$ cat src/rtl/uart_tx_scheduler.sv
// uart_tx_scheduler
//   Round-robin arbiter that shares one 8N1 UART transmitter core between
//   NUM_REQ byte producers. It accepts one byte per valid/ready handshake and
//   pulses the core's begin input. It then follows tx_busy_flag until the
//   frame is finished.
//
// Ports
//   clk            system clock, rising edge
//   rst            synchronous reset, active-high
//   req_valid      per-requester byte available
//   req_data       byte of requester i at [8*i+7:8*i]
//   req_ready      one-hot accept pulse (one cycle)
//   tx_begin_flag  one-cycle start pulse to the tx core
//   tx_data        byte to the tx core, held until the next grant
//   tx_busy_flag   tx core busy (frame in progress)
//   grant_id       index of the last granted requester
//   sched_busy     high whenever the FSM is not idle
//   err_timeout    one-cycle pulse when the core never went busy
//
// state       | meaning
// ------------+------------------------------------------------------
// S_IDLE      | waiting for a valid request while the tx core is quiet
// S_START     | byte latched, begin pulse goes out on this edge
// S_WAIT_BUSY | waiting up to BUSY_TIMEOUT cycles for the core to go busy
// S_WAIT_DONE | frame in flight, waiting for busy to drop
module uart_tx_scheduler #(
  parameter int NUM_REQ      = 2,
  parameter int BUSY_TIMEOUT = 16,
  localparam int GW          = $clog2(NUM_REQ)
) (
  input  logic                 clk,
  input  logic                 rst,
  input  logic [NUM_REQ-1:0]   req_valid,
  input  logic [8*NUM_REQ-1:0] req_data,
  output logic [NUM_REQ-1:0]   req_ready,
  output logic                 tx_begin_flag,
  output logic [7:0]           tx_data,
  input  logic                 tx_busy_flag,
  output logic [GW-1:0]        grant_id,
  output logic                 sched_busy,
  output logic                 err_timeout
);

  localparam int CW = (BUSY_TIMEOUT > 2) ? $clog2(BUSY_TIMEOUT) : 1;

  localparam logic [1:0] S_IDLE      = 2'd0;
  localparam logic [1:0] S_START     = 2'd1;
  localparam logic [1:0] S_WAIT_BUSY = 2'd2;
  localparam logic [1:0] S_WAIT_DONE = 2'd3;

  logic [1:0]    state;
  logic [CW-1:0] cnt;
  logic [GW-1:0] win;
  logic [GW:0]   scan;
  logic [7:0]    win_data;

  // Scan from farthest to nearest so the last hit is the first valid index
  // after grant_id; the extra bit keeps grant_id+k from overflowing before
  // the modulo fold.
  always_comb begin
    win  = grant_id;
    scan = '0;
    for (int k = NUM_REQ; k >= 1; k--) begin
      scan = {1'b0, grant_id} + (GW+1)'(k);
      if (scan >= (GW+1)'(NUM_REQ)) scan = scan - (GW+1)'(NUM_REQ);
      if (req_valid[scan[GW-1:0]]) win = scan[GW-1:0];
    end
  end

  always_comb begin
    win_data = 8'h00;
    for (int i = 0; i < NUM_REQ; i++) begin
      if (win == GW'(i)) win_data = req_data[8*i +: 8];
    end
  end

  always_ff @(posedge clk) begin
    if (rst) begin
      state         <= S_IDLE;
      cnt           <= '0;
      req_ready     <= '0;
      tx_begin_flag <= 1'b0;
      tx_data       <= 8'h00;
      grant_id      <= GW'(NUM_REQ-1);
      sched_busy    <= 1'b0;
      err_timeout   <= 1'b0;
    end else begin
      req_ready     <= '0;
      tx_begin_flag <= 1'b0;
      err_timeout   <= 1'b0;
      case (state)
        S_IDLE: begin
          // A busy core here is a foreign or late frame: never start on top of it.
          if (!tx_busy_flag && (|req_valid)) begin
            req_ready  <= NUM_REQ'(1) << win;
            tx_data    <= win_data;
            grant_id   <= win;
            state      <= S_START;
            sched_busy <= 1'b1;
          end
        end
        S_START: begin
          tx_begin_flag <= 1'b1;
          cnt           <= '0;
          state         <= S_WAIT_BUSY;
        end
        S_WAIT_BUSY: begin
          if (tx_busy_flag) begin
            state <= S_WAIT_DONE;
          end else if (cnt == CW'(BUSY_TIMEOUT-1)) begin
            // Byte is dropped; the requester already saw its ready.
            err_timeout <= 1'b1;
            state       <= S_IDLE;
            sched_busy  <= 1'b0;
          end else begin
            cnt <= cnt + 1'b1;
          end
        end
        S_WAIT_DONE: begin
          if (!tx_busy_flag) begin
            state      <= S_IDLE;
            sched_busy <= 1'b0;
          end
        end
        default: begin
          state      <= S_IDLE;
          sched_busy <= 1'b0;
        end
      endcase
    end
  end

endmodule

$ cat config.mk
export PLATFORM = ihp-sg13g2
export DESIGN_NAME = uart_tx_scheduler
export DESIGN_NICKNAME = d
export VERILOG_FILES = /design/src/rtl/uart_tx_scheduler.sv
export SDC_FILE = /design/constraint.sdc
export NUM_CORES = 1
export LEC_CHECK = 0
export ABC_AREA = 1
export ABC_CLOCK_PERIOD_IN_PS = 1250
export CORE_ASPECT_RATIO = 1.25
export CORE_UTILIZATION = 30
export DETAILED_ROUTE_END_ITERATION = 10
export DONT_BUFFER_PORTS = 1
export PLACE_DENSITY_LB_ADDON = 0.15
export REMOVE_ABC_BUFFERS = 1
export SKIP_CTS_REPAIR_TIMING = 1
export SYNTH_ARGS = -nofsm -noshare
export SYNTH_HDL_FRONTEND = slang
export SYNTH_SLANG_ARGS = --single-unit
$ cat constraint.sdc
create_clock -name clk -period 1.25 [get_ports clk]
set_clock_uncertainty 0.05 [all_clocks]
set_input_delay 0.125 -clock clk [delete_from_list [all_inputs] [get_ports clk]]
set_output_delay 0.125 -clock clk [all_outputs]
set_load 0.01 [all_outputs]
$ cat ihp-sg13g2_excerpts/config.mk
# From ihp-sg13g2/config.mk (excerpt)
# A value set with ?= is a default, which the design's own settings replace.
export DONT_USE_CELLS += \
sg13g2_lgcp_1 \
sg13g2_sighold \
sg13g2_slgcp_1 \
sg13g2_dfrbp_2
export IO_PLACER_V ?= Metal2
export IO_PLACER_H ?= Metal3
export MIN_ROUTING_LAYER    ?= Metal2
export MAX_ROUTING_LAYER    ?= Metal5
$ cat ihp-sg13g2_excerpts/tech.lef
# From ihp-sg13g2/lef/sg13g2_tech.lef (excerpt)
LAYER Metal1
  TYPE ROUTING ;
  DIRECTION HORIZONTAL ;
  PITCH 0.42 ;
  WIDTH 0.16 ;
END Metal1
LAYER Metal2
  TYPE ROUTING ;
  DIRECTION VERTICAL ;
  PITCH 0.48 ;
  WIDTH 0.20 ;
END Metal2
LAYER Metal3
  TYPE ROUTING ;
  DIRECTION HORIZONTAL ;
  PITCH 0.42 ;
  WIDTH 0.20 ;
END Metal3
LAYER Metal4
  TYPE ROUTING ;
  DIRECTION VERTICAL ;
  PITCH 0.48 ;
  WIDTH 0.20 ;
END Metal4
LAYER Metal5
  TYPE ROUTING ;
  DIRECTION HORIZONTAL ;
  PITCH 0.42 ;
  WIDTH 0.20 ;
END Metal5
# From ihp-sg13g2/lef/sg13g2_stdcell.lef (excerpt)
SITE CoreSite
  CLASS CORE ;
  SIZE 0.48 BY 3.78 ;
END CoreSite
$ cat ihp-sg13g2_excerpts/setRC.tcl
# From ihp-sg13g2/setRC.tcl (excerpt)
# kohm/um and pF/um, for estimates until the routed wires are extracted.
set_layer_rc -layer Metal2 -resistance 2.53519E-03 -capacitance 1.69121E-04
set_layer_rc -layer Metal3 -resistance 1.54329E-03 -capacitance 1.82832E-04
set_layer_rc -layer Metal4 -resistance 6.31424E-04 -capacitance 1.66454E-04
set_layer_rc -layer Metal5 -resistance 6.84051E-04 -capacitance 8.57431E-05
set_wire_rc -signal -resistance 2.07259E-03 -capacitance 1.73072E-04
set_wire_rc -clock -resistance 2.48603E-03 -capacitance 1.44812E-04
$ cat ihp-sg13g2_excerpts/cells.lib
/* An excerpt, not the whole library; the values are those that the flow read. Cells: for some kinds
   of gate, the type with the most total area after synthesis of run 1. It also covers part of the
   worst setup path after layout of run 1. Delay tables are given for some arcs of that path. Other
   cells, attributes and tables are omitted. */
/* ihp-sg13g2/lib/sg13g2_stdcell_typ_1p20V_25C.lib */
library (sg13g2_stdcell_typ_1p20V_25C) {
  delay_model : table_lookup;
  capacitive_load_unit (1,pf);
  leakage_power_unit : "1pW";
  time_unit : "1ns";
  voltage_unit : "1V";
  nom_temperature : 25;
  nom_voltage : 1.2;
  operating_conditions (sg13g2_stdcell_typ_1p20V_25C) {
    process : 1;
    temperature : 25;
    voltage : 1.2;
  }
  lu_table_template (TIMING_DELAY_7x7ds1) {
    variable_1 : input_net_transition;
    variable_2 : total_output_net_capacitance;
  }
  cell (sg13g2_a21oi_1) {
    area : 9.072;
    cell_leakage_power : 114.477;
    pin (Y) {
      direction : "output";
      function : "!((A1*A2)+B1)";
    }
    pin (A1) {
      direction : "input";
      capacitance : 0.00301392;
    }
    pin (A2) {
      direction : "input";
      capacitance : 0.00304949;
    }
    pin (B1) {
      direction : "input";
      capacitance : 0.00287829;
    }
  }
  cell (sg13g2_dfrbpq_1) {
    area : 48.9888;
    cell_leakage_power : 510.516;
    pin (Q) {
      direction : "output";
      function : "IQ";
    }
    pin (CLK) {
      direction : "input";
      capacitance : 0.00276968;
    }
    pin (D) {
      direction : "input";
      capacitance : 0.00141962;
    }
    pin (RESET_B) {
      direction : "input";
      capacitance : 0.00508666;
    }
    ff (IQ,IQN) {
      clear : "RESET_B'";
      clocked_on : "CLK";
      next_state : "D";
    }
  }
  cell (sg13g2_inv_8) {
    area : 18.144;
    pin (Y) {
      direction : "output";
      function : "!(A)";
      timing () {
        related_pin : "A";
        timing_sense : negative_unate;
        timing_type : combinational;
        cell_rise (TIMING_DELAY_7x7ds1) {
          index_1 ("0.0186, 0.0966, 0.174, 0.3294, 0.6408, 1.263, 2.5074");
          index_2 ("0.001, 0.1872, 0.312, 0.5184, 0.864, 1.44, 2.4");
          values ( \
            "0.0163317, 0.0846279, 0.12808, 0.199868, 0.319812, 0.520044, 0.853016", \
            "0.0300496, 0.127015, 0.172225, 0.244338, 0.364367, 0.565383, 0.897713", \
            "0.0366033, 0.160663, 0.211124, 0.285928, 0.406703, 0.606652, 0.940107", \
            "0.0441293, 0.212411, 0.276005, 0.363332, 0.492021, 0.694798, 1.02802", \
            "0.0523154, 0.28743, 0.373348, 0.487656, 0.642536, 0.864862, 1.20697", \
            "0.0593359, 0.384414, 0.507394, 0.663035, 0.869787, 1.14378, 1.53119", \
            "0.062054, 0.504316, 0.679407, 0.904246, 1.1909, 1.56416, 2.05753" \
          );
        }
      }
    }
    pin (A) {
      direction : "input";
      capacitance : 0.0224507;
    }
  }
  cell (sg13g2_nand2_1) {
    area : 7.2576;
    cell_leakage_power : 81.2456;
    pin (Y) {
      direction : "output";
      function : "!(A*B)";
    }
    pin (A) {
      direction : "input";
      capacitance : 0.00288593;
    }
    pin (B) {
      direction : "input";
      capacitance : 0.00297812;
    }
  }
  cell (sg13g2_nand2_2) {
    area : 10.8864;
    pin (Y) {
      direction : "output";
      function : "!(A*B)";
      timing () {
        related_pin : "A";
        timing_sense : negative_unate;
        timing_type : combinational;
        cell_fall (TIMING_DELAY_7x7ds1) {
          index_1 ("0.0186, 0.0966, 0.174, 0.3294, 0.6408, 1.263, 2.5074");
          index_2 ("0.001, 0.0468, 0.078, 0.1296, 0.216, 0.36, 0.6");
          values ( \
            "0.027759, 0.128487, 0.194985, 0.3049, 0.488909, 0.795165, 1.30555", \
            "0.0486642, 0.169885, 0.237191, 0.347275, 0.531201, 0.837848, 1.34838", \
            "0.0604594, 0.205843, 0.277278, 0.388975, 0.572965, 0.879277, 1.39052", \
            "0.0763355, 0.262417, 0.345925, 0.467489, 0.655471, 0.962134, 1.4726", \
            "0.099341, 0.346731, 0.452737, 0.598365, 0.809961, 1.12933, 1.64114", \
            "0.131764, 0.467953, 0.607116, 0.796369, 1.05556, 1.42464, 1.97195", \
            "0.178595, 0.631576, 0.82412, 1.07624, 1.41814, 1.88283, 2.53313" \
          );
        }
      }
    }
    pin (A) {
      direction : "input";
      capacitance : 0.00559162;
    }
    pin (B) {
      direction : "input";
      capacitance : 0.00571313;
    }
  }
  cell (sg13g2_nor2_2) {
    area : 10.8864;
    pin (Y) {
      direction : "output";
      function : "!(A+B)";
      timing () {
        related_pin : "B";
        timing_sense : negative_unate;
        timing_type : combinational;
        cell_rise (TIMING_DELAY_7x7ds1) {
          index_1 ("0.0186, 0.0966, 0.174, 0.3294, 0.6408, 1.263, 2.5074");
          index_2 ("0.001, 0.0234, 0.039, 0.0648, 0.108, 0.18, 0.3");
          values ( \
            "0.0310609, 0.0993172, 0.144975, 0.219761, 0.344584, 0.552478, 0.899323", \
            "0.0515849, 0.133242, 0.179925, 0.255235, 0.380412, 0.588677, 0.935714", \
            "0.062146, 0.161613, 0.212425, 0.289809, 0.415365, 0.623506, 0.970105", \
            "0.0767924, 0.204997, 0.266687, 0.354271, 0.486423, 0.696637, 1.04305", \
            "0.0960221, 0.26652, 0.346924, 0.456857, 0.612191, 0.839146, 1.19266", \
            "0.121341, 0.34647, 0.454533, 0.599503, 0.797765, 1.07213, 1.46405", \
            "0.153764, 0.45101, 0.594452, 0.790402, 1.05603, 1.41106, 1.90204" \
          );
        }
      }
    }
    pin (A) {
      direction : "input";
      capacitance : 0.00580332;
    }
    pin (B) {
      direction : "input";
      capacitance : 0.00560432;
    }
  }
}
# ---- Word level (Yosys, flattened, before mapping)
# Cells that the tools add are included.
dict set report classes {
  n_addsub 5
  n_lt_le_gt_ge 4
  n_eq_ne 10
  shifts 1
  muxes 24
  bitwise 3
  reduce_logical 12
}
# op count
set op_table {}
lappend op_table {{2-to-1 mux 1 bit} 14}
lappend op_table {{inequality test 2 bit, second input constant} 5}
lappend op_table {{2-to-1 mux 2 bit} 4}
lappend op_table {{2-to-1 mux 4 bit} 2}
lappend op_table {{2-to-1 mux 8 bit} 1}
lappend op_table {{one-hot mux 2 bit (4 select lines)} 1}
lappend op_table {{one-hot mux 4 bit (2 select lines)} 1}
lappend op_table {{AND reduction 3 bit} 2}
lappend op_table {{OR reduction 3 bit} 2}
lappend op_table {{AND reduction 5 bit} 1}
lappend op_table {{adder 4 x 1 -> 4 bit, second input constant} 1}
lappend op_table {{equality test 2 bit, second input constant} 2}
lappend op_table {{equality test 4 bit, second input constant} 1}
lappend op_table {{greater-or-equal comparator 2 bit, second input constant} 2}
lappend op_table {{< comparator 1 x 2 -> 1 bit, second input constant} 2}
lappend op_table {{inequality test 3 bit, second input constant} 1}
lappend op_table {{NOT 1 bit} 3}
lappend op_table {{one-hot mux 1 bit (3 select lines)} 1}
lappend op_table {{nonzero test 3 bit} 1}
lappend op_table {{adder 1 x 1 -> 2 bit, second input constant} 1}
lappend op_table {{adder 1 x 2 -> 2 bit, second input constant} 1}
lappend op_table {{equality test 2 x 1 -> 1 bit, second input constant} 1}
lappend op_table {{logical NOT 2 bit} 1}
lappend op_table {{AND reduction 2 bit} 1}
lappend op_table {{6 further kinds} 7}
dict set report word_totals {
  register_bits 20
  inputBits 21
  out_inout_bits 14
  elab_cells 67
}

# ---- Logic depth before layout (Yosys ltp)
# Gate-level depths: netlist of run 1.
dict set report depth {
  word_depth 8
  depth_mapped 8
  mapped_depth_nobuf 8
}

# ---- Worst setup path after synthesis of run 1
# Ideal clock, no wire load.
dict set report synth_path {
  path_type {flip-flop to flip-flop}
  start {register state[0]}
  end {register tx_data[4]}
  setup_ns 0.120
  arrival_time_ns 0.773
  required_ns 1.080
  slack_ns 0.307
  stages_incl_launch_ff 8
  n_path_buf 0
  period_less_slack_ns 0.943
  cell_sequence {dfrbpq_1 > inv_8 > nand2_2 > nor3_2 > nand2_2 > nor2_2 > nand2_1 > nand3_1}
}
dict set report synth_via {
  elab_chain_len 2
}
# item line
set synth_lines {}
lappend synth_lines {{start, declared} 51} ;# logic [1:0] state;
lappend synth_lines {{start signal, assigned} 79} ;# state <= S_IDLE;
lappend synth_lines {{start signal, assigned} 98} ;# state <= S_START;
lappend synth_lines {{start signal, assigned} 105} ;# state <= S_WAIT_BUSY;
lappend synth_lines {{logical NOT 2 bit} 91} ;# case (state)
lappend synth_lines {{AND reduction 2 bit (no source line)} --}
lappend synth_lines {{end signal, assigned} 96} ;# tx_data <= win_data;
lappend synth_lines {{end, declared} 37} ;# output logic [7:0] tx_data,
# Every way passes these cells.
# A chain may end at the register's enable or synchronous reset.

# ---- Worst setup path in the final report of run 1
# Ends and elaborated chain as after synthesis.

# ---- Use of the excerpt's cells after synthesis of run 1
# lib_cell count total_area_um2
set synth_cells_by_type {}
lappend synth_cells_by_type {dfrbpq_1 20 979.8}
lappend synth_cells_by_type {nand2_1 28 203.2}
lappend synth_cells_by_type {a21oi_1 11 99.8}
lappend synth_cells_by_type {inv_8 2 36.3}
lappend synth_cells_by_type {nand2_2 2 21.8}
lappend synth_cells_by_type {nor2_2 2 21.8}
lappend synth_cells_by_type {{types not in the excerpt (12)} 50 413.7}
lappend synth_cells_by_type {total 115 1776.3}

# ---- Slew, load and delay along the final worst setup path of run 1
# Extracted parasitics: loads include the wires, and delays are computed at the effective capacitance, not at the whole load.
dict set report layout_launch {
  path_type {flip-flop to flip-flop}
  launch_clk_at_ns 0.1812
}
# lib_cell arc edge_in_out wire_delay_in_ns input_transition_ns fanout output_load_pF cell_delay_ns
set layout_arcs {}
lappend layout_arcs {dfrbpq_1 CLK->Q rise->fall 0.0000 0.0375 3 0.0326 0.2384}
lappend layout_arcs {inv_8 A->Y fall->rise 0.0004 0.1053 4 0.0195 0.0407}
lappend layout_arcs {nand2_2 B->Y rise->fall 0.0002 0.0319 2 0.0103 0.0583}
lappend layout_arcs {nor3_2 C->Y fall->rise 0.0001 0.0428 5 0.0276 0.1747}
lappend layout_arcs {nand2_2 A->Y rise->fall 0.0002 0.2012 3 0.0190 0.1230}
lappend layout_arcs {nor2_2 B->Y fall->rise 0.0002 0.0947 8 0.0410 0.1843}
lappend layout_arcs {nand2_1 A->Y rise->fall 0.0003 0.1837 1 0.0042 0.0866}
lappend layout_arcs {nand3_1 B->Y fall->rise 0.0000 0.0630 1 0.0019 0.0482}
dict set report layout_capture {
  arrival_time_ns 1.1367
  required_ns 1.2724
  slack_ns 0.1357
}

==> out/qor.yml, run 1 <==
yosys:
  syn_inst: 115
  synth-seq-cells: 20
  synth_comb_area_leader: "simple AND/OR/NAND/NOR gates"
  synthXorXnorAreaFrac_pct: 0
  synth_area_leaders: "dfrbpq_1 55%, nand2_1 11%, nand3_1 7.7%, a21oi_1 5.6%, nor2_1 4.9%"
  yosysWarnings: 1
  syn_area_um2: 1780
  yosys.area.top_type_share_pct: 55.2
  synthMuxAreaShare_pct: 0
  synth.distinct_cells: 18
  synth-simple-area-share_pct: 31.8
  synth_compound_area_share_pct: 7.66
  synth_top_area_cell: "dfrbpq_1"
  avgSynthCellArea_um2: 15.4
  seq_area_frac_synth_pct: 55.2
place:
  io_buffers: 0
  hpwl_um: 2790
  place_ws_ns: 0.148
  dpl.cell_count: 135
  gp_congestion: 0.526
worst_hold_path:
  hold_path_depth: 2
  hold_path_end: "tx_data[5]"
  hp-class: "input port to flip-flop"
  min-delay-start: "req_data[13]"
sta:
  setup_viol: 0
  maxSlewViolCount: 0
  fin_crit_sh_pct: 89.1
  maxSlewHeadroom_pct: 91.3
  fin_setup_tns_ns: 0
  tightest_slew_ns: 0.217
  grt_setup_unrepaired: "false"
  drv_fanout: 0
  fin_ws_ns: 0.136
  whs_ns: 0.00262
  fmax_mhz: 897
  min_period_ns: 1.11
  finalHoldViolations: 0
setup_path:
  startpoint_type: "flip-flop"
  r2r_slack_ns: 0.14
  crit_type: "flip-flop to flip-flop"
  critPathArrivalTime_ns: 1.14
  r2r_start: "state[0]"
  cp.required_ns: 1.27
  cp_max_fo: 8
  worstReg2RegEnd: "tx_data[4]"
  r2r_cells: 7
  cp-end-kind: "flip-flop"
global_routing:
  grt_max_degree: 9
  antenna_found_initial: 0
  first_global_vias: 828
  gr-total-overflow: 0
  grt_use_total_pct: 4.33
  grt_pass1_wl_um: 5480
clock_tree:
  clock_sinks: 20
  clock_path_buffers: 2
  clkTransAtPathRegs_ns: 0.04
  cts_tree: "built"
  cts_root_buffer: "buf_4"
  clock_latency_ns: 0.19
  cts_buffers: 5
  h-tree-depth: 2
floorplan:
  placementRows: 22
  chipHeight_um: 121
  pin_count: 35
  start_util_pct: 31.3
  fp.dieArea_um2: 12600
  die_width_um: 104
  tap_cells: 0
  core_area_um2: 5670
route:
  wire_per_inst_um: 23.9
  wl_metal3_um: 1460
  wirelength_um: 3470
  avgViaCountPerCell: 5.47
  num_vias: 793
  drc: 0
  dr_wl_metal4_um: 87
  antenna_left: 0
  highest_layer: "Metal4"
  wl_metal2_um: 1920
  drt_iter0_markers: 35
  firstDrtPassIters: 4
flow_run:
  cap_violations: 0
layout:
  instances_no_fill: 145
  layout.nets: 168
  areaGrowthSynthToFinish_pct: 16.9
  drive_gt1_share_pct: 9.66
  antenna-diode-count: 0
power:
  leakagePower_nw: 228
  peakVddDrop_mv: 4.18
  p_per_area_nw_per_um2: 708
run_status:
  status: "completed"
## final cells by class
type | instances | area, um^2
multi-input cells | 83 | 700
flip-flops and latches | 20 | 980
inverters | 10 | 81.6
repair buffers | 7 | 96.2
fillers | 381 | 3590
tie cells | 20 | 145
clock buffers | 5 | 72.6
## cell families after synthesis
group / after synthesis
other cells: 1
buf+inv: 11
compound gates: 15
simple gates: 68
flops: 20
## how the worst max path moves through the flow
stage / startpoint / cells after the start / to
after detailed placement: state[0] / 7 / tx_data[4]
after floorplan: state[0] / 7 / tx_data[4]
after global placement: state[0] / 7 / tx_data[4]
after global routing: state[0] / 7 / tx_data[5]
final: state[0] / 7 / tx_data[4]
after CTS: state[0] / 7 / tx_data[7]
## cells in the mapped netlist (all sizes together)
cell type	instances
o21ai	4
a21oi	11
nand3	15
nand2	30
buf	1
nor3	6
tiehi	1
nor2	14
nor2b	1
dfrbpq	20
nor4	1
nand2b	1
inv	10
## cells in the final DEF, fill, tap and decap left out
cell type      instances
nor2b_2                1
dfrbpq_1              20
nand2_1               28
nor3_1                 5
buf_1                  2
buf_4                  5
tiehi                 20
nor2_1                12
o21ai_1                4
inv_2                  1
inv_1                  7
nand2b_1               1
inv_8                  2
dlygate4sd3_1          5
a21oi_1               11
nor3_2                 1
nor2_2                 2
nand2_2                2
nand3_1               15
nor4_1                 1
## power by group
part / internal [mW] / total, mW / switching (mW)
combinational: 0.0637 / 0.179 / 0.115
clock: 0.147 / 0.287 / 0.139
sequential: 0.954 / 1.00 / 0.0501
total: 1.16 / 1.47 / 0.305
## state kept, by name (all words and copies together), names as in the netlist
register,cells
tx_data,8
cnt,4
req_ready,2
state,2
err_timeout,1
grant_id,1
sched_busy,1
tx_begin_flag,1
## layer usage
metal	global-route usage [%]	up-vias
Metal1	-	434
Metal2	12.0	341
Metal3	6.17	18
Metal4	0	0
Metal5	0	-
## critical path, cell delays in order, from the launching register on
cell and delay [ns]:
dfrbpq_1 0.24, inv_8 0.04, nand2_2 0.06, nor3_2 0.17, nand2_2 0.12, nor2_2 0.18, nand2_1 0.09, nand3_1 0.05
## per-stage QoR
step / cell area [um^2] / total power, mW / utilization (%)
global route: 2080 / 1.55 / 36.6
global placement: 1920 / 1.18 / 33.9
CTS: 1990 / 1.48 / 35.2
floorplan: 1910 / 1.14 / -
detailed placement: 1920 / 1.18 / 33.9
finish: 2080 / 1.47 / 36.6
(Power assumes the default switching activity.)
==> run 2: changes to the inputs <==
- CTS_BUF_LIST: unset -> sg13g2_buf_8
==> run 2 against run 1 <==
Effect of this change:
- worst setup slack gained 0.0045 ns
- via count is the same
- critical path depth is the same
- die area is the same
- utilization shrank 0.064 points
- worst hold slack gained 0.045 ns
- combinational power shrank 3%
- cell count shrank 2.1%
- first-iteration DRC count shrank 5.7%
- largest cell class unchanged
==> out/qor.yml, run 2 (same netlist as run 1, synthesis figures left out) <==
run_status:
  status: "completed"
setup_path:
  cp.required_ns: 1.22  # -0.05 ns
  cp_max_fo: 8  # unchanged
  crit_type: "flip-flop to flip-flop"
  cp-end-kind: "flip-flop"
  startpoint_type: "flip-flop"
  critPathArrivalTime_ns: 1.08  # -0.06 ns
sta:
  min_period_ns: 1.11  # -0.00447 ns
  drv_fanout: 0  # unchanged
  maxSlewViolCount: 0  # unchanged
  grt_setup_unrepaired: "false"
  fin_crit_sh_pct: 88.8  # -0.36 points
  fin_setup_tns_ns: 0  # unchanged
  finalHoldViolations: 0  # unchanged
  maxSlewHeadroom_pct: 91.1  # -0.25 points
  setup_viol: 0  # unchanged
  tightest_slew_ns: 0.224  # +0.00631 ns
  fmax_mhz: 901  # +0.40%
route:
  wirelength_um: 3490  # +0.78%
  avgViaCountPerCell: 5.58  # +2.1%
  firstDrtPassIters: 4  # unchanged
  highest_layer: "Metal4"
  drt_iter0_markers: 33  # -5.7%
  dr_wl_metal4_um: 25  # -71%
  drc: 0  # unchanged
  antenna_left: 0  # unchanged
  wl_metal3_um: 1490  # +1.4%
  num_vias: 793  # unchanged
  wl_metal2_um: 1980  # +3.5%
  wire_per_inst_um: 24.6  # +2.9%
layout:
  layout.nets: 165  # -1.8%
  layout_commonest_cell: "nand2_1"
  areaGrowthSynthToFinish_pct: 16.6
  largestRegisters: "tx_data (8), cnt (4)"
  antenna-diode-count: 0  # unchanged
  final_cell_mix: "28 x nand2_1, 20 x dfrbpq_1, 20 x tiehi, 15 x nand3_1, 12 x nor2_1"
  nFillCells: 378  # -0.79%
  drive_gt1_share_pct: 9.86  # +0.20 points
  final_util_pct: 36.6  # -0.064 points
  multiInputGateArea_um2: 700  # unchanged
  top_register: "tx_data"
  largest_register_ffs: 8  # unchanged
  ff_latch_area_um2: 980  # unchanged
clock_tree:
  cts_buffers: 5  # unchanged
  clock_sinks: 20  # unchanged
  clock_latency_ns: 0.14  # -0.05 ns
  cts_root_buffer: "buf_8"
  clock_path_buffers: 2  # unchanged
  h-tree-depth: 2  # unchanged
  clkTransAtPathRegs_ns: 0.03  # about the same
  cts_tree: "built"
floorplan:
  start_util_pct: 31.3  # unchanged
  core_area_um2: 5670  # unchanged
  pin_count: 35  # unchanged
  placementRows: 22  # unchanged
  chipHeight_um: 121  # unchanged
  fp.dieArea_um2: 12600  # unchanged
  die_width_um: 104  # unchanged
  tap_cells: 0  # unchanged
flow_run:
  cap_violations: 0  # unchanged
global_routing:
  antenna_found_initial: 0  # unchanged
  grt_use_total_pct: 4.32  # -0.0084 points
  grt_pass1_wl_um: 5470  # -0.13%
  first_global_vias: 840  # +1.4%
  gr-total-overflow: 0  # unchanged
  grt_max_degree: 9  # unchanged
power:
  p_per_area_nw_per_um2: 790  # +12%
  total_power_mw: 1.64  # +11%
  leakagePower_nw: 230  # +0.60%
  peakVddDrop_mv: 5.91  # +41%
place:
  gp_congestion: 0.526  # unchanged
  hpwl_um: 2790  # unchanged
  io_buffers: 0  # unchanged
worst_hold_path:
  hp-class: "input port to flip-flop"
run 2: changes by cell type in the layout (fill, tap and decap cells not counted):
| cell | change |
|---|---|
| buf_4 | -5 |
| buf_8 | +5 |
| dlygate4sd3_1 | -3 |
run 2: final timing paths:
kind,startpoint,to,slack (ns),cells after the start
setup / recovery,state[0],tx_data[4],0.14,7
hold / removal,req_data[0],tx_data[0],0.05,2
hold reg to reg,cnt[0],cnt[0],0.24,1
setup reg to reg,state[0],tx_data[4],0.14,7
run 2: power by group:
part           switching, mW  internal [mW]  total (mW)
sequential            0.0498          0.957        1.01
clock                  0.163          0.294       0.458
combinational          0.115         0.0587       0.173
run 2: per-stage QoR:
step	cell area (um^2)	setup WS, ns	std cells	hold slack, ns
detailed placement	1920	0.148	135	0.132
global route	2070	0.0304	142	0.0465
finish	2070	0.140	142	0.0471
CTS	2040	0.140	140	-0.0196
floorplan	1910	0.307	133	0.128
global placement	1920	0.162	135	0.134
run 2: critical path: stages, from the launching register on:
cell and delay [ns]:
dfrbpq_1 0.23, inv_8 0.04, nand2_2 0.06, nor3_2 0.17, nand2_2 0.12, nor2_2 0.18, nand2_1 0.09, nand3_1 0.05
run 2: metal layers:
metal,global-route usage [%],vias up
Metal5,0,-
Metal4,0,0
Metal3,6.34,6
Metal2,11.7,358
Metal1,-,429
run 2: cell type report:
cell class	instances	share of cell area, %
inverter	10	3.94
timing repair buffer	4	2.28
multi-input combinational	83	33.8
tie	20	7.01
clock buffer	5	5.69
sequential	20	47.3
